Note: the PDK is modified. The flow below ran on IHP SG13G2 with a modified .lib file, in which the cells' delays, pin capacitances and power were randomly rescaled. The results are therefore not those of the original IHP SG13G2. The other PDK files (.lef, .gds, wire RC) are unchanged.

<file path="src/rtl/symbol_packer_if.sv">
// Byte-in / symbol-out bundle between the payload source, the packer and the nibble demux.
// master drives bytes and frame start; slave returns ready and the symbol stream.
interface symbol_packer_if;
    logic [7:0] inByte;
    logic       inValid;
    logic       outReady;
    logic       inStart;
    logic [3:0] outData;
    logic [1:0] outSel;
    logic       outValid;
    logic       outWordDone;

    modport master (
        output inByte, inValid, inStart,
        input  outReady, outData, outSel, outValid, outWordDone
    );

    modport slave (
        input  inByte, inValid, inStart,
        output outReady, outData, outSel, outValid, outWordDone
    );
endinterface

</file>
<file path="src/rtl/symbol_packer.sv">
// Small synchronous FIFO with a flush that may coincide with a push (the push lands as entry 0).
// Latency: a pushed word is poppable the cycle after the push; push_rdy is registered from next count.
module sync_fifo #(
    parameter int W     = 8,
    parameter int DEPTH = 4,
    parameter int PTR_W = 2
) (
    input  logic         clk,
    input  logic         rst_n,
    input  logic         clr,
    input  logic         push,
    input  logic [W-1:0] push_dat,
    output logic         push_rdy,
    input  logic         pop,
    output logic [W-1:0] pop_dat,
    output logic         empty
);
    logic [W-1:0]     mem [DEPTH];
    logic [PTR_W-1:0] wr_ptr, rd_ptr, wr_n, rd_n, wr_addr;
    logic [PTR_W:0]   cnt, cnt_n;
    logic             rdy_q;

    always_comb begin
        wr_n    = wr_ptr;
        rd_n    = rd_ptr;
        cnt_n   = cnt;
        wr_addr = wr_ptr;
        if (clr) begin
            rd_n    = '0;
            wr_addr = '0;
            wr_n    = push ? PTR_W'(1) : '0;
            cnt_n   = push ? (PTR_W+1)'(1) : '0;
        end else begin
            if (push) wr_n = wr_ptr + PTR_W'(1);
            if (pop)  rd_n = rd_ptr + PTR_W'(1);
            cnt_n = cnt + (PTR_W+1)'(push) - (PTR_W+1)'(pop);
        end
    end

    always_ff @(posedge clk) begin
        if (!rst_n) begin
            wr_ptr <= '0;
            rd_ptr <= '0;
            cnt    <= '0;
            rdy_q  <= 1'b0;
        end else begin
            wr_ptr <= wr_n;
            rd_ptr <= rd_n;
            cnt    <= cnt_n;
            rdy_q  <= (cnt_n != (PTR_W+1)'(DEPTH));
        end
    end

    // Storage needs no reset: occupancy alone decides what is readable.
    always_ff @(posedge clk) begin
        if (push) mem[wr_addr] <= push_dat;
    end

    assign pop_dat  = mem[rd_ptr];
    assign empty    = (cnt == '0);
    assign push_rdy = rdy_q;
endmodule

// Packs buffered payload bytes into a low-nibble-first symbol stream tagged with a 2-bit slot.
// Latency: byte accepted at edge k -> low nibble after k+2, high after k+3; backpressure only via outReady (FIFO full).
module symbol_packer #(
    parameter int DEPTH = 4,
    parameter int PTR_W = 2
) (
    input  logic            inClock,
    input  logic            inReset,
    symbol_packer_if.slave  bus
);
    typedef enum logic [1:0] {IDLE, LOW, HIGH} state_t;

    state_t     state_q, state_n;
    logic [7:0] byte_q;
    logic [1:0] slot_q;
    logic [3:0] data_q;
    logic [1:0] sel_q;
    logic       vld_q;
    logic       wd_q;

    logic       push, pop, fifo_empty, fifo_rdy, emit;
    logic [7:0] fifo_dat;
    logic [3:0] nibble;

    assign push = bus.inValid & fifo_rdy;

    sync_fifo #(.W(8), .DEPTH(DEPTH), .PTR_W(PTR_W)) u_fifo (
        .clk      (inClock),
        .rst_n    (inReset),
        .clr      (bus.inStart),
        .push     (push),
        .push_dat (bus.inByte),
        .push_rdy (fifo_rdy),
        .pop      (pop),
        .pop_dat  (fifo_dat),
        .empty    (fifo_empty)
    );

    always_comb begin
        state_n = state_q;
        pop     = 1'b0;
        emit    = 1'b0;
        nibble  = byte_q[3:0];
        case (state_q)
            IDLE: begin
                if (!fifo_empty) begin
                    pop     = 1'b1;
                    state_n = LOW;
                end
            end
            LOW: begin
                emit    = 1'b1;
                state_n = HIGH;
            end
            HIGH: begin
                emit   = 1'b1;
                nibble = byte_q[7:4];
                if (!fifo_empty) begin
                    pop     = 1'b1;
                    state_n = LOW;
                end else begin
                    state_n = IDLE;
                end
            end
            default: state_n = IDLE;
        endcase
        // A frame start abandons whatever byte is in flight.
        if (bus.inStart) begin
            pop     = 1'b0;
            emit    = 1'b0;
            state_n = IDLE;
        end
    end

    always_ff @(posedge inClock) begin
        if (!inReset) begin
            state_q <= IDLE;
            byte_q  <= '0;
            slot_q  <= '0;
            data_q  <= '0;
            sel_q   <= '0;
            vld_q   <= 1'b0;
            wd_q    <= 1'b0;
        end else begin
            state_q <= state_n;
            vld_q   <= emit;
            wd_q    <= emit && (slot_q == 2'd3);
            if (pop) byte_q <= fifo_dat;
            if (emit) begin
                data_q <= nibble;
                sel_q  <= slot_q;
                slot_q <= slot_q + 2'd1;
            end
            if (bus.inStart) slot_q <= '0;
        end
    end

    assign bus.outReady    = fifo_rdy;
    assign bus.outData     = data_q;
    assign bus.outSel      = sel_q;
    assign bus.outValid    = vld_q;
    assign bus.outWordDone = wd_q;
endmodule

</file>
<file path="src/flat_wrapper.sv">
// flat-port wrapper written by rule: the top's interface ports become plain ports
module symbol_packer_flat 
#(
    parameter int DEPTH = 4,
    parameter int PTR_W = 2
)
  (inClock, inReset, bus_inByte, bus_inValid, bus_inStart, bus_outReady, bus_outData, bus_outSel, bus_outValid, bus_outWordDone);
  symbol_packer_if bus_i ();
  input  logic inClock;
  input  logic inReset;
  input wire logic [$bits(bus_i.inByte)-1:0] bus_inByte;
  input wire logic [$bits(bus_i.inValid)-1:0] bus_inValid;
  input wire logic [$bits(bus_i.inStart)-1:0] bus_inStart;
  output wire logic [$bits(bus_i.outReady)-1:0] bus_outReady;
  output wire logic [$bits(bus_i.outData)-1:0] bus_outData;
  output wire logic [$bits(bus_i.outSel)-1:0] bus_outSel;
  output wire logic [$bits(bus_i.outValid)-1:0] bus_outValid;
  output wire logic [$bits(bus_i.outWordDone)-1:0] bus_outWordDone;
  assign bus_i.inByte = bus_inByte;
  assign bus_i.inValid = bus_inValid;
  assign bus_i.inStart = bus_inStart;
  assign bus_outReady = bus_i.outReady;
  assign bus_outData = bus_i.outData;
  assign bus_outSel = bus_i.outSel;
  assign bus_outValid = bus_i.outValid;
  assign bus_outWordDone = bus_i.outWordDone;
  symbol_packer #(.DEPTH(DEPTH), .PTR_W(PTR_W)) u_core (.inClock(inClock), .inReset(inReset), .bus(bus_i));
endmodule
</file>
<file path="config.mk">
export PLATFORM = ihp-sg13g2
export DESIGN_NAME = symbol_packer_flat
export DESIGN_NICKNAME = d
export VERILOG_FILES = /design/src/rtl/symbol_packer_if.sv /design/src/rtl/symbol_packer.sv /design/src/flat_wrapper.sv
export SDC_FILE = /design/constraint.sdc
export NUM_CORES = 1
export LEC_CHECK = 0
export ABC_AREA = 1
export BUFFER_PORTS_ARGS = -buffer_cell sg13g2_buf_2
export CAP_MARGIN = 20
export CORE_MARGIN = 20
export CORE_UTILIZATION = 50
export CTS_CLUSTER_SIZE = 6
export DETAILED_ROUTE_END_ITERATION = 7
export GPL_ROUTABILITY_DRIVEN = 0
export LIB_FILES = /design/modified/sg13g2_stdcell_typ_1p20V_25C.lib
export PLACE_DENSITY = 0.79
export SLEW_MARGIN = 20
export SYNTH_ARGS = -nofsm -noshare
export SYNTH_HDL_FRONTEND = slang
export SYNTH_SLANG_ARGS = --single-unit
</file>
<file path="constraint.sdc">
create_clock -name inClock -period 0.8 [get_ports inClock]
set_input_delay 0.08 -clock inClock [delete_from_list [all_inputs] [get_ports inClock]]
set_output_delay 0.08 -clock inClock [all_outputs]
set_load 0.01 [all_outputs]
</file>
<file path="ihp-sg13g2_excerpts/config.mk">
# From ihp-sg13g2/config.mk (excerpt)
# The design's config.mk overrides what is set with ?=.
export DONT_USE_CELLS += \
sg13g2_lgcp_1 \
sg13g2_sighold \
sg13g2_slgcp_1 \
sg13g2_dfrbp_2
export IO_PLACER_V ?= Metal2
export IO_PLACER_H ?= Metal3
export MIN_ROUTING_LAYER    ?= Metal2
export MAX_ROUTING_LAYER    ?= Metal5
</file>
<file path="ihp-sg13g2_excerpts/tech.lef">
# From ihp-sg13g2/lef/sg13g2_tech.lef (excerpt)
LAYER Metal1
  TYPE ROUTING ;
  DIRECTION HORIZONTAL ;
  PITCH 0.42 ;
  WIDTH 0.16 ;
END Metal1
LAYER Metal2
  TYPE ROUTING ;
  DIRECTION VERTICAL ;
  PITCH 0.48 ;
  WIDTH 0.20 ;
END Metal2
LAYER Metal3
  TYPE ROUTING ;
  DIRECTION HORIZONTAL ;
  PITCH 0.42 ;
  WIDTH 0.20 ;
END Metal3
LAYER Metal4
  TYPE ROUTING ;
  DIRECTION VERTICAL ;
  PITCH 0.48 ;
  WIDTH 0.20 ;
END Metal4
LAYER Metal5
  TYPE ROUTING ;
  DIRECTION HORIZONTAL ;
  PITCH 0.42 ;
  WIDTH 0.20 ;
END Metal5
# From ihp-sg13g2/lef/sg13g2_stdcell.lef (excerpt)
SITE CoreSite
  CLASS CORE ;
  SIZE 0.48 BY 3.78 ;
END CoreSite
</file>
<file path="ihp-sg13g2_excerpts/setRC.tcl">
# From ihp-sg13g2/setRC.tcl (excerpt)
# kohm/um and pF/um, for estimates until the routed wires are extracted.
set_layer_rc -layer Metal2 -resistance 2.53519E-03 -capacitance 1.69121E-04
set_layer_rc -layer Metal3 -resistance 1.54329E-03 -capacitance 1.82832E-04
set_layer_rc -layer Metal4 -resistance 6.31424E-04 -capacitance 1.66454E-04
set_layer_rc -layer Metal5 -resistance 6.84051E-04 -capacitance 8.57431E-05
set_wire_rc -signal -resistance 2.07259E-03 -capacitance 1.73072E-04
set_wire_rc -clock -resistance 2.48603E-03 -capacitance 1.44812E-04
</file>
<file path="ihp-sg13g2_excerpts/modified/cells.lib">
/* modified .lib: these are not the original PDK's values */
/* An excerpt, not the whole library; the values are the modified ones that the flow read. It holds,
   for a selection of cell families, the type with the most instances after synthesis of run 1. It
   also covers part of the worst setup path after layout of run 1. Some of that path's arcs have
   their delay table, with only the index points near the path's slews and loads. Where several
   tables fit an arc's edges, the slowest sets its delay; tables that set no delay on this path are
   left out. Further tables are examples, with their first few index points only. Other cells,
   attributes and tables are omitted. */
/* /design/modified/sg13g2_stdcell_typ_1p20V_25C.lib (modified) */
library (sg13g2_stdcell_typ_1p20V_25C) {
  delay_model : table_lookup;
  capacitive_load_unit (1,pf);
  leakage_power_unit : "1pW";
  time_unit : "1ns";
  voltage_unit : "1V";
  nom_voltage : 1.2;
  power_lut_template (POWER_7x7ds1) {
    variable_1 : input_transition_time;
    variable_2 : total_output_net_capacitance;
  }
  lu_table_template (TIMING_DELAY_7x7ds1) {
    variable_1 : input_net_transition;
    variable_2 : total_output_net_capacitance;
  }
  power_lut_template (passive_POWER_7x1ds1) {
    variable_1 : input_transition_time;
  }
  cell (sg13g2_a21oi_1) {
    area : 9.072;
    cell_leakage_power : 184.308;
    pin (Y) {
      direction : "output";
      function : "!((A1*A2)+B1)";
      timing () {
        related_pin : "B1";
        timing_sense : negative_unate;
        timing_type : combinational;
        when : "(A1 * !A2)";
        cell_fall (TIMING_DELAY_7x7ds1) {
          index_1 ("0.0186, 0.0966");
          index_2 ("0.001, 0.0234");
          values ( \
            "0.0111305, 0.0371766", \
            "0.0220242, 0.0602615" \
          );
        }
      }
      internal_power () {
        related_pin : "B1";
        rise_power (POWER_7x7ds1) {
          index_1 ("0.0186, 0.0966");
          index_2 ("0.001, 0.0234");
          values ( \
            "0.00302055, 0.00362321", \
            "0.00294049, 0.00328801" \
          );
        }
      }
    }
    pin (A1) {
      direction : "input";
      capacitance : 0.00244128;
    }
    pin (A2) {
      direction : "input";
      capacitance : 0.00247009;
    }
    pin (B1) {
      direction : "input";
      capacitance : 0.00233141;
    }
  }
  cell (sg13g2_and3_1) {
    area : 12.7008;
    cell_leakage_power : 177.461;
    pin (X) {
      direction : "output";
      function : "(A*B*C)";
      timing () {
        related_pin : "A";
        timing_sense : positive_unate;
        timing_type : combinational;
        cell_rise (TIMING_DELAY_7x7ds1) {
          index_1 ("0.0186, 0.0966");
          index_2 ("0.001, 0.0234, 0.039");
          values ( \
            "0.0728193, 0.134061, 0.169672", \
            "0.098577, 0.160233, 0.196076" \
          );
        }
      }
    }
    pin (A) {
      direction : "input";
      capacitance : 0.00213;
    }
    pin (B) {
      direction : "input";
      capacitance : 0.0021121;
    }
    pin (C) {
      direction : "input";
      capacitance : 0.00211888;
    }
  }
  cell (sg13g2_buf_1) {
    area : 7.2576;
    cell_leakage_power : 153.341;
    pin (X) {
      direction : "output";
      function : "A";
      timing () {
        related_pin : "A";
        timing_sense : positive_unate;
        timing_type : combinational;
        cell_fall (TIMING_DELAY_7x7ds1) {
          index_1 ("0.0966, 0.174");
          index_2 ("0.001, 0.0234, 0.039");
          values ( \
            "0.0649658, 0.108023, 0.134585", \
            "0.08012, 0.124233, 0.150877" \
          );
        }
      }
    }
    pin (A) {
      direction : "input";
      capacitance : 0.00210495;
    }
  }
  cell (sg13g2_dfrbpq_1) {
    area : 48.9888;
    cell_leakage_power : 903.613;
    pin (Q) {
      direction : "output";
      function : "IQ";
      timing () {
        related_pin : "CLK";
        timing_sense : non_unate;
        timing_type : rising_edge;
        cell_rise (TIMING_DELAY_7x7ds1) {
          index_1 ("0.0186, 0.0966");
          index_2 ("0.001, 0.0234, 0.039");
          values ( \
            "0.134428, 0.190538, 0.22779", \
            "0.166739, 0.223344, 0.260695" \
          );
        }
      }
    }
    pin (CLK) {
      direction : "input";
      capacitance : 0.00235423;
      internal_power () {
        rise_power (passive_POWER_7x1ds1) {
          index_1 ("0.0186, 0.0966");
          values ( \
            "0.0122619, 0.0118332" \
          );
        }
      }
    }
    pin (D) {
      direction : "input";
      capacitance : 0.00120668;
    }
    pin (RESET_B) {
      direction : "input";
      capacitance : 0.00432366;
    }
    ff (IQ,IQN) {
      clear : "RESET_B'";
      clocked_on : "CLK";
      next_state : "D";
    }
  }
  cell (sg13g2_dlygate4sd3_1) {
    area : 16.3296;
    pin (X) {
      direction : "output";
      function : "A";
      timing () {
        related_pin : "A";
        timing_sense : positive_unate;
        timing_type : combinational;
        cell_rise (TIMING_DELAY_7x7ds1) {
          index_1 ("0.0186, 0.0966, 0.174");
          index_2 ("0.001, 0.0234");
          values ( \
            "0.262239, 0.321446", \
            "0.293108, 0.352344", \
            "0.315912, 0.375085" \
          );
        }
      }
    }
    pin (A) {
      direction : "input";
      capacitance : 0.00139663;
    }
  }
  cell (sg13g2_inv_1) {
    area : 5.4432;
    cell_leakage_power : 90.7246;
    pin (Y) {
      direction : "output";
      function : "!(A)";
    }
    pin (A) {
      direction : "input";
      capacitance : 0.00318287;
    }
  }
  cell (sg13g2_inv_2) {
    area : 7.2576;
    pin (Y) {
      direction : "output";
      function : "!(A)";
      timing () {
        related_pin : "A";
        timing_sense : negative_unate;
        timing_type : combinational;
        cell_fall (TIMING_DELAY_7x7ds1) {
          index_1 ("0.0186, 0.0966");
          index_2 ("0.001, 0.0468, 0.078");
          values ( \
            "0.0119389, 0.0494502, 0.0732476", \
            "0.0236105, 0.0809018, 0.106978" \
          );
        }
      }
    }
    pin (A) {
      direction : "input";
      capacitance : 0.00629912;
    }
  }
  cell (sg13g2_mux2_1) {
    area : 18.144;
    cell_leakage_power : 463.117;
    pin (X) {
      direction : "output";
      function : "(!S*A0)+(S*A1)";
      timing () {
        related_pin : "A0";
        timing_sense : positive_unate;
        timing_type : combinational;
        cell_rise (TIMING_DELAY_7x7ds1) {
          index_1 ("0.0186, 0.0966");
          index_2 ("0.001, 0.0234");
          values ( \
            "0.0738744, 0.139909", \
            "0.107082, 0.173428" \
          );
        }
      }
    }
    pin (A0) {
      direction : "input";
      capacitance : 0.00311422;
    }
    pin (A1) {
      direction : "input";
      capacitance : 0.00323076;
    }
    pin (S) {
      direction : "input";
      capacitance : 0.00565635;
    }
  }
  cell (sg13g2_nand2_1) {
    area : 7.2576;
    cell_leakage_power : 131.618;
    pin (Y) {
      direction : "output";
      function : "!(A*B)";
    }
    pin (A) {
      direction : "input";
      capacitance : 0.00216445;
    }
    pin (B) {
      direction : "input";
      capacitance : 0.00223359;
    }
  }
  cell (sg13g2_nand2b_1) {
    area : 9.072;
    pin (Y) {
      direction : "output";
      function : "!(!A_N*B)";
      timing () {
        related_pin : "B";
        timing_sense : negative_unate;
        timing_type : combinational;
        cell_fall (TIMING_DELAY_7x7ds1) {
          index_1 ("0.0186, 0.0966");
          index_2 ("0.001, 0.0234");
          values ( \
            "0.0268773, 0.0940793", \
            "0.0434301, 0.119256" \
          );
        }
      }
    }
    pin (A_N) {
      direction : "input";
      capacitance : 0.00168163;
    }
    pin (B) {
      direction : "input";
      capacitance : 0.00226903;
    }
  }
  cell (sg13g2_nor2_1) {
    area : 7.2576;
    cell_leakage_power : 149.262;
    pin (Y) {
      direction : "output";
      function : "!(A+B)";
      timing () {
        related_pin : "B";
        timing_sense : negative_unate;
        timing_type : combinational;
        cell_rise (TIMING_DELAY_7x7ds1) {
          index_1 ("0.0186, 0.0966");
          index_2 ("0.001, 0.0234, 0.039");
          values ( \
            "0.019494, 0.0923362, 0.141887", \
            "0.0320751, 0.111753, 0.16136" \
          );
        }
      }
      internal_power () {
        related_pin : "B";
        rise_power (POWER_7x7ds1) {
          index_1 ("0.0186, 0.0966, 0.174");
          index_2 ("0.001, 0.0234, 0.039");
          values ( \
            "0.00272673, 0.00323673, 0.0032398", \
            "0.0026249, 0.00292754, 0.0029709", \
            "0.002813, 0.00290054, 0.00292378" \
          );
        }
      }
    }
    pin (A) {
      direction : "input";
      capacitance : 0.00252376;
    }
    pin (B) {
      direction : "input";
      capacitance : 0.00242282;
    }
  }
  cell (sg13g2_nor2b_2) {
    area : 12.7008;
    pin (Y) {
      direction : "output";
      function : "!(A+!B_N)";
      timing () {
        related_pin : "B_N";
        timing_sense : positive_unate;
        timing_type : combinational;
        cell_rise (TIMING_DELAY_7x7ds1) {
          index_1 ("0.0186, 0.0966");
          index_2 ("0.001, 0.0468");
          values ( \
            "0.0432065, 0.11769", \
            "0.0641212, 0.13867" \
          );
        }
      }
    }
    pin (A) {
      direction : "input";
      capacitance : 0.00470747;
    }
    pin (B_N) {
      direction : "input";
      capacitance : 0.00222479;
    }
  }
  cell (sg13g2_o21ai_1) {
    area : 9.072;
    cell_leakage_power : 290.006;
    pin (Y) {
      direction : "output";
      function : "!((A1+A2)*B1)";
      timing () {
        related_pin : "A1";
        timing_sense : negative_unate;
        timing_type : combinational;
        cell_rise (TIMING_DELAY_7x7ds1) {
          index_1 ("0.0186, 0.0966");
          index_2 ("0.001, 0.0234");
          values ( \
            "0.0487943, 0.163248", \
            "0.0696043, 0.186903" \
          );
        }
      }
    }
    pin (A1) {
      direction : "input";
      capacitance : 0.00289953;
    }
    pin (A2) {
      direction : "input";
      capacitance : 0.00287292;
    }
    pin (B1) {
      direction : "input";
      capacitance : 0.00276028;
    }
  }
  cell (sg13g2_tiehi) {
    area : 7.2576;
    cell_leakage_power : 86.5185;
    pin (L_HI) {
      direction : "output";
      function : "1";
    }
  }
  cell (sg13g2_xor2_1) {
    area : 14.5152;
    cell_leakage_power : 242.11;
    pin (X) {
      direction : "output";
      function : "(A^B)";
      timing () {
        related_pin : "A";
        timing_sense : non_unate;
        timing_type : combinational;
        cell_rise (TIMING_DELAY_7x7ds1) {
          index_1 ("0.0186, 0.0966");
          index_2 ("0.001, 0.0234");
          values ( \
            "0.0428701, 0.139187", \
            "0.0637579, 0.16335" \
          );
        }
      }
    }
    pin (A) {
      direction : "input";
      capacitance : 0.00649216;
    }
    pin (B) {
      direction : "input";
      capacitance : 0.00580324;
    }
  }
}
</file>
(results with the modified .lib)
# Yosys cells after proc, flatten, opt, wreduce, memory -nomap -nowiden
# Memories as Yosys holds them, arrays and structs flattened. A register that Yosys moved wholly into a read port is not among the register bits.
# Index checks and enable logic that the tools add are counted.
# W data, S select, Z words.
dict set report word_totals {
  ff_bits 20
  n_memories 1
  wordCells 48
  mem_bits_rw 32
}
# memory words word_bits read_ports rd_ports_with_merged_regs wr line
set mem_list {}
lappend mem_list {u_core.u_fifo.mem 4 8 1 1 1 symbol_packer.sv:18} ;# logic [W-1:0] mem [DEPTH];
dict set report classes {
  addsub 5
  muxes 17
  eq_ne 5
  n_bitwise 2
  reduce_logical 8
}
# operator n
set op_table {}
lappend op_table {{$mux W1} 10}
lappend op_table {{$mux W2} 4}
lappend op_table {{$add A2 B1 Y2 const B} 3}
lappend op_table {{$pmux W2 S3} 1}
lappend op_table {{$reduce_or A2 Y1} 3}
lappend op_table {{$eq A2 B2 Y1 const B} 2}
lappend op_table {{$mux W4} 1}
lappend op_table {{$add A3 B1 Y3} 1}
lappend op_table {{$logic_not A3 Y1} 1}
lappend op_table {{$mux W3} 1}
lappend op_table {{$ne A3 B3 Y1 const B} 1}
lappend op_table {{$sub A3 B1 Y3} 1}
lappend op_table {{$eq A2 B1 Y1 const B} 1}
lappend op_table {{$logic_not A2 Y1} 1}
lappend op_table {{$ne A2 B2 Y1 const B} 1}
lappend op_table {{$reduce_bool A2 Y1} 1}
lappend op_table {{$and A1 B1 Y1} 1}
lappend op_table {{$logic_and A1 B1 Y1} 1}
lappend op_table {{$logic_not A1 Y1} 1}
lappend op_table {{$not A1 Y1} 1}

# Logic depth before layout (Yosys ltp)
# Gate-level depths: netlist of run 1.
dict set report depth {
  word_depth 7
  depth_mapped 11
  ltp_nobuf 11
}

# Modules after synthesis
# Synthesis of run 1 repeated with hierarchy kept, for this count alone.
dict set report unflattened {
  hier_cells 339
  area_unflattened_um2 5506.4
}
# mod instances cells_per_inst area_per_inst_um2
set modules_own_cells {}
lappend modules_own_cells {sync_fifo 1 223 3652.1}
lappend modules_own_cells {symbol_packer 1 116 1854.3}

# Least setup slack after synthesis of run 1
# No wires, ideal clock.
dict set report synth_path {
  kind {register to register}
  from {register u_core.u_fifo.rdy_q, in the netlist u_core.u_fifo.push_rdy}
  to {memory u_core.u_fifo.mem[0][2]}
  t_required_ns 0.699
  path_buffers 1
  t_arrival_ns 0.502
  path_stages_with_launch 8
  synth_period_minus_slack_ns 0.603
  slack_ns 0.197
  setup_ns 0.101
  path_cell_list {dfrbpq_1 > inv_1 > nor2b_2 > inv_2 > nor2_1 > nand2b_1 > buf_4 > mux2_1}
}
dict set report synth_between {
  elab_chain_cells 3
}
# element line
set synth_rtl {}
lappend synth_rtl {{start, declared} symbol_packer.sv:21} ;# logic rdy_q;
lappend synth_rtl {{start signal, assigned} symbol_packer.sv:50} ;# rdy_q <= (cnt_n != (PTR_W+1)'(DEPTH));
lappend synth_rtl {{$and A1 B1 Y1} symbol_packer.sv:88} ;# assign push = bus.inValid & fifo_rdy;
lappend synth_rtl {{$mux W1} symbol_packer.sv:56} ;# if (push) mem[wr_addr] <= push_dat;
lappend synth_rtl {{$mux W1 (implied by the code)} symbol_packer.sv:56}
lappend synth_rtl {{end, declared} symbol_packer.sv:18}
# No other way between the ends.

# Worst setup path in the final report of run 1
dict set report layout_path {
  from {input bus_inValid}
  to {memory u_core.u_fifo.mem[0][0]}
}
dict set report layout_between {
  elab_chain_cells 3
}
# element line
set layout_rtl {}
lappend layout_rtl {{start, declared} flat_wrapper.sv:12} ;# input wire logic [$bits(bus_i.inValid)-1:0] bus_inValid;
lappend layout_rtl {{$and A1 B1 Y1} symbol_packer.sv:88}
lappend layout_rtl {{$mux W1} symbol_packer.sv:56}
lappend layout_rtl {{$mux W1 (implied by the code)} symbol_packer.sv:56}
# No other way between the ends.

# The excerpt's cells in the synthesized netlist of run 1
# cell n total_area_um2
set synth_cell_usage {}
lappend synth_cell_usage {nor2_1 61 442.7}
lappend synth_cell_usage {dfrbpq_1 60 2939.3}
lappend synth_cell_usage {a21oi_1 50 453.6}
lappend synth_cell_usage {inv_1 42 228.6}
lappend synth_cell_usage {nand2_1 28 203.2}
lappend synth_cell_usage {o21ai_1 12 108.9}
lappend synth_cell_usage {mux2_1 9 163.3}
lappend synth_cell_usage {buf_1 6 43.5}
lappend synth_cell_usage {inv_2 4 29.0}
lappend synth_cell_usage {nor2b_2 3 38.1}
lappend synth_cell_usage {nand2b_1 3 27.2}
lappend synth_cell_usage {xor2_1 1 14.5}
lappend synth_cell_usage {and3_1 1 12.7}
lappend synth_cell_usage {tiehi 1 7.3}
lappend synth_cell_usage {{other types (10)} 42 464.3}
lappend synth_cell_usage {total 323 5176.3}

# Worst setup path after layout of run 1, arc by arc
# With extracted wires. A load is pins plus wire; the timer also models wire resistance, so a delay can differ from the table's value at that load.
dict set report layout_launch {
  kind {input to register}
  port_arrival_ns 0.0800
}
# cell arc edge_in_out wire_delay_in_ns input_transition_ns fanout load_cap_pF cell_delay_ns out_arrival_ns
set layout_path_arcs {}
lappend layout_path_arcs {dlygate4sd3_1 A->X rise->rise 0.0000 0.0001 1 0.0038 0.2624 0.3424}
lappend layout_path_arcs {buf_2 A->X rise->rise 0.0000 0.0284 1 0.0027 0.0482 0.3907}
lappend layout_path_arcs {nor2b_2 B_N->Y rise->rise 0.0000 0.0141 4 0.0201 0.0730 0.4637}
lappend layout_path_arcs {inv_2 A->Y rise->fall 0.0002 0.0536 5 0.0184 0.0347 0.4986}
lappend layout_path_arcs {nor2_1 B->Y fall->rise 0.0001 0.0270 2 0.0083 0.0449 0.5436}
lappend layout_path_arcs {nand2b_1 B->Y rise->fall 0.0001 0.0466 4 0.0226 0.1003 0.6439}
lappend layout_path_arcs {buf_1 A->X fall->fall 0.0004 0.0997 8 0.0321 0.1232 0.7675}
lappend layout_path_arcs {nor2_1 B->Y fall->rise 0.0004 0.0800 1 0.0038 0.0392 0.8071}
lappend layout_path_arcs {a21oi_1 B1->Y rise->fall 0.0000 0.0330 1 0.0019 0.0142 0.8213}
dict set report layout_path_end {
  t_arrival_ns 0.8213
  t_required_ns 0.9351
  slack_ns 0.1137
}

(results with the modified .lib)
==> results of run 1 <==
## synth_stat cells, drive strengths merged
library cell   n  area (µm²)
a21oi         50         454
a221oi         3        43.5
a22oi          5        54.2
and3           1        12.7
buf           13         147
dfrbpq        60        2940
inv           46         258
mux2           9         163
nand2         31         236
nand2b         3        27.2
nor2          64         475
nor2b          7        74.4
nor3          17         161
o21ai         12         109
tiehi          1        7.26
xor2           1        14.5
## what timing repair did
item | CTS | global route
resized for setup | 0 | 0
hold buffers | 10 | 1
endpoints found under the hold margin | 29 | 1
setup buffers | 0 | 0
## worst paths after layout
check,end,slack [ps]
worst max-delay path,u_core.u_fifo.mem[0][0],110
worst max register to register,u_core.u_fifo.mem[0][0],120
worst min-delay path,u_core.u_fifo.mem[0][3],210
worst min register to register,u_core.u_fifo.mem[0][3],210
## cells in the final DEF (no fill, tap or decap), types with 4 or more instances in the layout
| master | n |
|---|---|
| nor3_1 | 16 |
| dlygate4sd3_1 | 11 |
| nand2_1 | 28 |
| dfrbpq_1 | 60 |
| o21ai_1 | 12 |
| buf_2 | 25 |
| a22oi_1 | 5 |
| inv_1 | 42 |
| nor2b_1 | 4 |
| inv_2 | 4 |
| buf_8 | 16 |
| mux2_1 | 9 |
| buf_1 | 19 |
| a21oi_1 | 50 |
| tiehi | 60 |
| nor2_1 | 61 |
## logic make-up after synthesis
logic type,count (synthesis)
AOI/OAI and AO/OA,70
DFF,60
other,1
and+or+nand+nor,123
muxes,9
xor gates and xnor gates,1
buffers and inverters,59
## metrics by stage
| stage | instances | util, % |
|---|---|---|
| detailed placement | 409 | 58.1 |
| global placement | 409 | 58.1 |
| floorplan | 382 | - |
| global route | 441 | 64.2 |
| finish | 441 | 64.2 |
| CTS | 440 | 64.1 |
## report_power, final
part           switching, mW  internal [mW]  total [mW]
sequential            0.0709           4.79        4.86
combinational          0.275          0.265       0.540
clock                  0.765           1.32        2.08
total                   1.11           6.37        7.48
## state kept, by name, indices dropped and copies added (netlist names)
register	count
u_core.state_q	2
u_core.u_fifo.rd_ptr	2
u_core.bus.outSel	2
u_core.byte_q	8
u_core.u_fifo.wr_ptr	2
u_core.u_fifo.push_rdy	1
u_core.bus.outValid	1
u_core.u_fifo.mem	32
u_core.u_fifo.cnt	3
u_core.bus.outData	4
u_core.bus.outWordDone	1
u_core.slot_q	2
## routing by layer
| metal | up-vias | share of wire, % | GRT usage (%) |
|---|---|---|---|
| Metal3 | 27 | 40 | 8.64 |
| Metal1 | 1261 | - | - |
| Metal5 | - | 0 | 0 |
| Metal4 | 0 | 2.0 | 0.141 |
| Metal2 | 927 | 58 | 16.4 |
## final cells by class
| type | instances | area (µm²) | area share, % |
|---|---|---|---|
| clock buffers | 21 | 428 | 6.70 |
| inverters | 46 | 258 | 4.03 |
| repair buffers | 51 | 508 | 7.95 |
| multi-input cells | 203 | 1830 | 28.5 |
| tie cells | 60 | 435 | 6.81 |
| flip-flops and latches | 60 | 2940 | 46.0 |
## worst max-delay path: stages
cell	delay, ps
dlygate4sd3_1	260
buf_2	50
nor2b_2	70
inv_2	30
nor2_1	40
nand2b_1	100
buf_1	120
nor2_1	40
a21oi_1	10
==> impl_results.md, run 1 <==
- Reg clk slew, reported paths: 20 ps
- Via density: ~5
- Final Hold Vio Count: 0
- Avg WL per Cell: ~18 µm
- Synth warn: 1
- Core Box Area: 0.00995 mm²
- Status: complete, but fails checks
- Largest net degree at the start of global routing: 17
- Die ar.: ~0.02 mm²
- Synthesized area per cell: about 16 µm²
- Skew-Pair Late Insertion Delay: between 200 and 250 ps
- Chip height: 142 µm
- Tap cell count: 0
- RSZ-0062 raised after global routing: no
- Total gr overflow: 0
- Arr. time, crit path: around 800 ps
- ANT cells: 0
- Initial antenna violation count: 0
- Max Cap Viol: 0
- WS Path Type: input port to flip-flop
- I/O Pins: 21
- Worst setup EP type: flip-flop
- Hold Path Cell Cnt: 2
- Post-Syn Instances: about 320
- Mapped Area: 0.00518 mm²
- Root buf cell: buf_4
- HP Start: u_core.u_fifo.mem[0][3]
- Placed inst area: around 0.0058 mm²
- Final Cycle Share: ~86%
- Min-delay worst type: flip-flop to flip-flop
- Post-synthesis simple-gate area fraction: a little under a fifth
- Final Skew: around 2.5 ps
- Compound-Gate Fraction of Synth Area: about an eighth
- Starting DRC count in detailed routing: approximately 100
- H-tree depth: 4
- XOR/XNOR Fraction of Synth Area: 0.280%
- Max-fanout violation count: 1
- Failing checks: max-fanout violations
- CTS tree: built
- Worst setup margin: 114 ps
- Filler cells: 527
- Worst reg2reg startpoint: u_core.u_fifo.push_rdy
- Area Overhead vs Synth: 23.5%
- #FFs+latches synth: 60
- Final setup vio count: 0
- Die X: ~140 µm
- Final wirelength: 7.99 mm
- Metal4 wire len: around 160 µm
- Minimum clock period: roughly 690 ps
- Crit path launch: bus_inValid
- Setup crit start kind: input port
- Initial core utilization: a little over half
- CTS Buf Count: 17
- Sink count of the clock tree: 60
- HPWL after DPL: around 6.2 mm
- Pre-CTS setup slack: 126 ps
- Post-synthesis mux area share: roughly 3.2%
- CP Data Required Time: ~940 ps
- Post-layout nets: 451
- Pwr dens: 1170 mW/mm²
- Ratio of cells with drive above 1 in the final layout: ~13%
- Tightest Pin Transition: between 100 and 150 ps
- Pre-antenna DRT Iters: 4
- Metal2 WL: ~4.6 mm
- Sequential-to-total area share from yosys stat: ~57%
- Tot Pwr: roughly 7.5 mW
- CP Max Fanout: 8
- Reg2Reg Depth: 8
- Total track usage: a little over 6%
- # DRC: 0
- Netlist cell types: 24
- Number of global-route vias before repair: between 2000 and 2500
- Final Cell Area: approximately 0.0064 mm²
- Fin. max-slew vios: 0
- Largest family of logic cells by synthesized area: simple AND/OR/NAND/NOR gates
- Max Buffers Root-to-Sink: 2
- Wire length on Metal3: approximately 3.2 mm
- Peak Freq: between 1 and 1.5 GHz
- Global-route wire length before repair: 13.1 mm
- Setup TNS Final: 0 ps
- IO buf count: 20
- Leak Pwr: 390 nW
- Row cnt: 26
- Via count: ~2200
- Hold WS: ~210 ps
- Final antenna-violating net count: 0
- Worst VDD drop: ~6000 µV
- Max_slew headroom: between 90% and 100%
(Power assumes the default switching activity.)
==> inputs of run 2 (changes only) <==
--- a/config.mk
+++ b/config.mk
@@ -9,12 +9,12 @@
 export BUFFER_PORTS_ARGS = -buffer_cell sg13g2_buf_2
 export CAP_MARGIN = 20
 export CORE_MARGIN = 20
-export CORE_UTILIZATION = 50
+export CORE_UTILIZATION = 42
 export CTS_CLUSTER_SIZE = 6
 export DETAILED_ROUTE_END_ITERATION = 7
 export GPL_ROUTABILITY_DRIVEN = 0
 export LIB_FILES = /design/modified/sg13g2_stdcell_typ_1p20V_25C.lib
-export PLACE_DENSITY = 0.79
+export PLACE_DENSITY = 0.69
 export SLEW_MARGIN = 20
 export SYNTH_ARGS = -nofsm -noshare
 export SYNTH_HDL_FRONTEND = slang
(results with the modified .lib)
==> run 2 against run 1 <==
  * The flow still finishes with violations (max-fanout violations)
  * Flip-flop and latch count is the same
  * Maximum frequency shrank 0.77%
  * Wire length shrank 0.14%
  * Register-to-register slack is essentially flat
  * Combinational power is essentially flat
  * Die area grew 13%
  * Clock skew is essentially flat
  * Power is essentially flat
  * Sequential power is essentially flat
  * Worst setup slack lost 5.3 ps
  * Largest power group unchanged
==> impl_results.md, run 2 (same netlist as run 1, synthesis figures left out) <==
- Post-layout nets: 452 (was 451)
- Leak Pwr: 547 nW (was 390 nW)
- CP Data Required Time: 930 ps (was 940 ps)
- Total track usage: 5.11% (was 6.04%)
- Worst VDD drop: 11600 µV (was 6060 µV)
- ANT cells: 0 (unchanged)
- Sink count of the clock tree: 60 (unchanged)
- Max-fanout violation count: 1 (unchanged)
- Area occupied by multi-input gates: 0.00183 mm² (unchanged)
- Power share of the clock group: 27.7% (was 27.8%)
- Final setup vio count: 0 (unchanged)
- Reg area: 0.00294 mm² (unchanged)
- Ratio of cells with drive above 1 in the final layout: 12.7% (about the same)
- Core Box Area: 0.0117 mm² (was 0.00995 mm²)
- Minimum clock period: 692 ps (was 686 ps)
- Skew-Pair Late Insertion Delay: 230 ps (about the same)
- Fin. max-slew vios: 0 (unchanged)
- Chip height: 151 µm (was 142 µm)
- Most frequent cells in the layout: nor2_1 (61), dfrbpq_1 (60), tiehi (60) (unchanged)
- Final wirelength: 7.98 mm (was 7.99 mm)
- Initial core utilization: 44.3% (was 52.0%)
- Setup TNS Final: 0 ps (unchanged)
- Die ar.: 0.0228 mm² (was 0.0201 mm²)
- Initial antenna violation count: 0 (unchanged)
- Final Skew: 2.57 ps (was 2.47 ps)
- H-tree depth: 4 (unchanged)
- Number of global-route vias before repair: 2229 (was 2232)
- Largest net degree at the start of global routing: 17 (unchanged)
- Setup crit start kind: flip-flop (was input port)
- IO buf count: 20 (unchanged)
- Arr. time, crit path: 820 ps (about the same)
- Failing checks: max-fanout violations (unchanged)
- Cts repair resizes: 0 (unchanged)
- Internal: 6.37 mW (about the same)
- Sw Pwr: 1.11 mW (about the same)
- Metal4 wire len: 104 µm (was 161 µm)
- Pre-antenna DRT Iters: 4 (unchanged)
- Avg WL per Cell: 18.1 µm (about the same)
- Reg power frac: 65.0% (about the same)
- Peak Freq: 1.45 GHz (was 1.46 GHz)
- CP Max Fanout: 8 (unchanged)
- Root buf cell: buf_4 (unchanged)
- Wire length on Metal3: 3.38 mm (was 3.22 mm)
- Global-route wire length before repair: 12.9 mm (was 13.1 mm)
- Via density: 5.01 (was 5.02)
- CTS tree: built (unchanged)
- Starting DRC count in detailed routing: 80 (was 104)
- Pwr dens: 1170 mW/mm² (about the same)
- CTS Buf Count: 17 (unchanged)
- Tap cell count: 0 (unchanged)
- Total gr overflow: 0 (unchanged)
- Status: complete, but fails checks (unchanged)
- RSZ-0062 raised after global routing: no (unchanged)
- Die X: 151 µm (was 142 µm)
- Tightest Pin Transition: 135 ps (was 139 ps)
- Worst setup EP type: flip-flop (unchanged)
- Number of flip-flops under the largest register name: 32 (unchanged)
- Max Buffers Root-to-Sink: 2 (unchanged)
- Max Cap Viol: 0 (unchanged)
- Row cnt: 28 (was 26)
- Area Overhead vs Synth: 23.3% (was 23.5%)
- # DRC: 0 (unchanged)
- I/O Pins: 21 (unchanged)
- Most common cell after layout, fill and taps aside: nor2_1 (unchanged)
- Filler cells: 680 (was 527)
- Setup repair bufs after CTS: 0 (unchanged)
- Tot Pwr: 7.48 mW (about the same)
- Final antenna-violating net count: 0 (unchanged)
- Part of the power in combinational logic: 7.3% (was 7.2%)
- Min-delay worst type: input port to flip-flop (was flip-flop to flip-flop)
- Hold-fix buffers, CTS: 9 (was 10)
- Top reg by flops: u_core.u_fifo.mem (unchanged)
- Final Hold Vio Count: 0 (unchanged)
- Metal2 WL: 4.50 mm (was 4.62 mm)
- Final Cycle Share: 86.4% (was 85.8%)
- WS Path Type: flip-flop to flip-flop (was input port to flip-flop)
- Switching Share: 14.8% (about the same)
- Max_slew headroom: 94.6% (was 94.5%)
- Reg clk slew, reported paths: 20 ps (about the same)
- Via count: 2216 (was 2215)
- HPWL after DPL: 6.06 mm (was 6.18 mm)
[run 2: cell types whose count changed in the layout (fill, tap and decap cells not counted)]
| cell | before | now |
|---|---|---|
| buf_1 | 19 | 22 |
| dlygate4sd3_1 | 11 | 9 |
[run 2: final timing paths]
check,from,endpoint,slack (ps),cells past startpoint
setup / recovery,u_core.u_fifo.push_rdy,u_core.u_fifo.mem[0][4],110,8
hold / removal,bus_inValid,u_core.u_fifo.wr_ptr[1],20,4
setup reg to reg,u_core.u_fifo.push_rdy,u_core.u_fifo.mem[0][4],110,8
hold reg to reg,u_core.byte_q[6],u_core.byte_q[6],210,2
[run 2: metrics by stage]
| stage | setup WS, ps | hold slack, ps | instance area (µm²) | utilization, % | std cells |
|---|---|---|---|---|---|
| 2_1_floorplan | 197 | 145 | 5600 | - | 382 |
| 3_3_place_gp | 127 | 207 | 5810 | 49.7 | 412 |
| 3_5_place_dp | 104 | 206 | 5810 | 49.7 | 412 |
| 4_1_cts | 99.9 | 8.47 | 6380 | 54.6 | 442 |
| 5_1_grt | 18.6 | 6.56 | 6380 | 54.6 | 442 |
| 6_report | 108 | 18.4 | 6380 | 54.6 | 442 |
[run 2: cell type report]
type / instances / share of cell area, %
Tie cell: 60 / 6.82
Sequential cell: 60 / 46.0
Timing Repair Buffer: 52 / 7.79
Inverter: 46 / 4.04
Clock buffer: 21 / 6.71
Multi-Input combinational cell: 203 / 28.6
[run 2: power by group through the flow]
stage	Sequential [mW]	Clock [mW]	Combinational, mW
2_1_floorplan	4.87	0	0.388
3_3_place_gp	4.88	0	0.508
3_5_place_dp	4.89	0	0.517
4_1_cts	4.86	2.13	0.544
5_1_grt	4.88	2.24	0.615
6_report	4.86	2.07	0.543
[run 2: metal layers]
layer	up-vias	global-route usage (%)	part of all wire [%]
Metal5	-	0	0
Metal4	0	0	1.3
Metal3	27	7.78	42
Metal2	925	13.3	56
Metal1	1264	-	-
[run 2: worst max-delay path, stage by stage (launching register included)]
cell and delay, ps:
dfrbpq_1 150, inv_1 20, nor2b_2 50, inv_2 30, nor2_1 40, nand2b_1 130
buf_1 120, nor2_1 30, a21oi_1 20
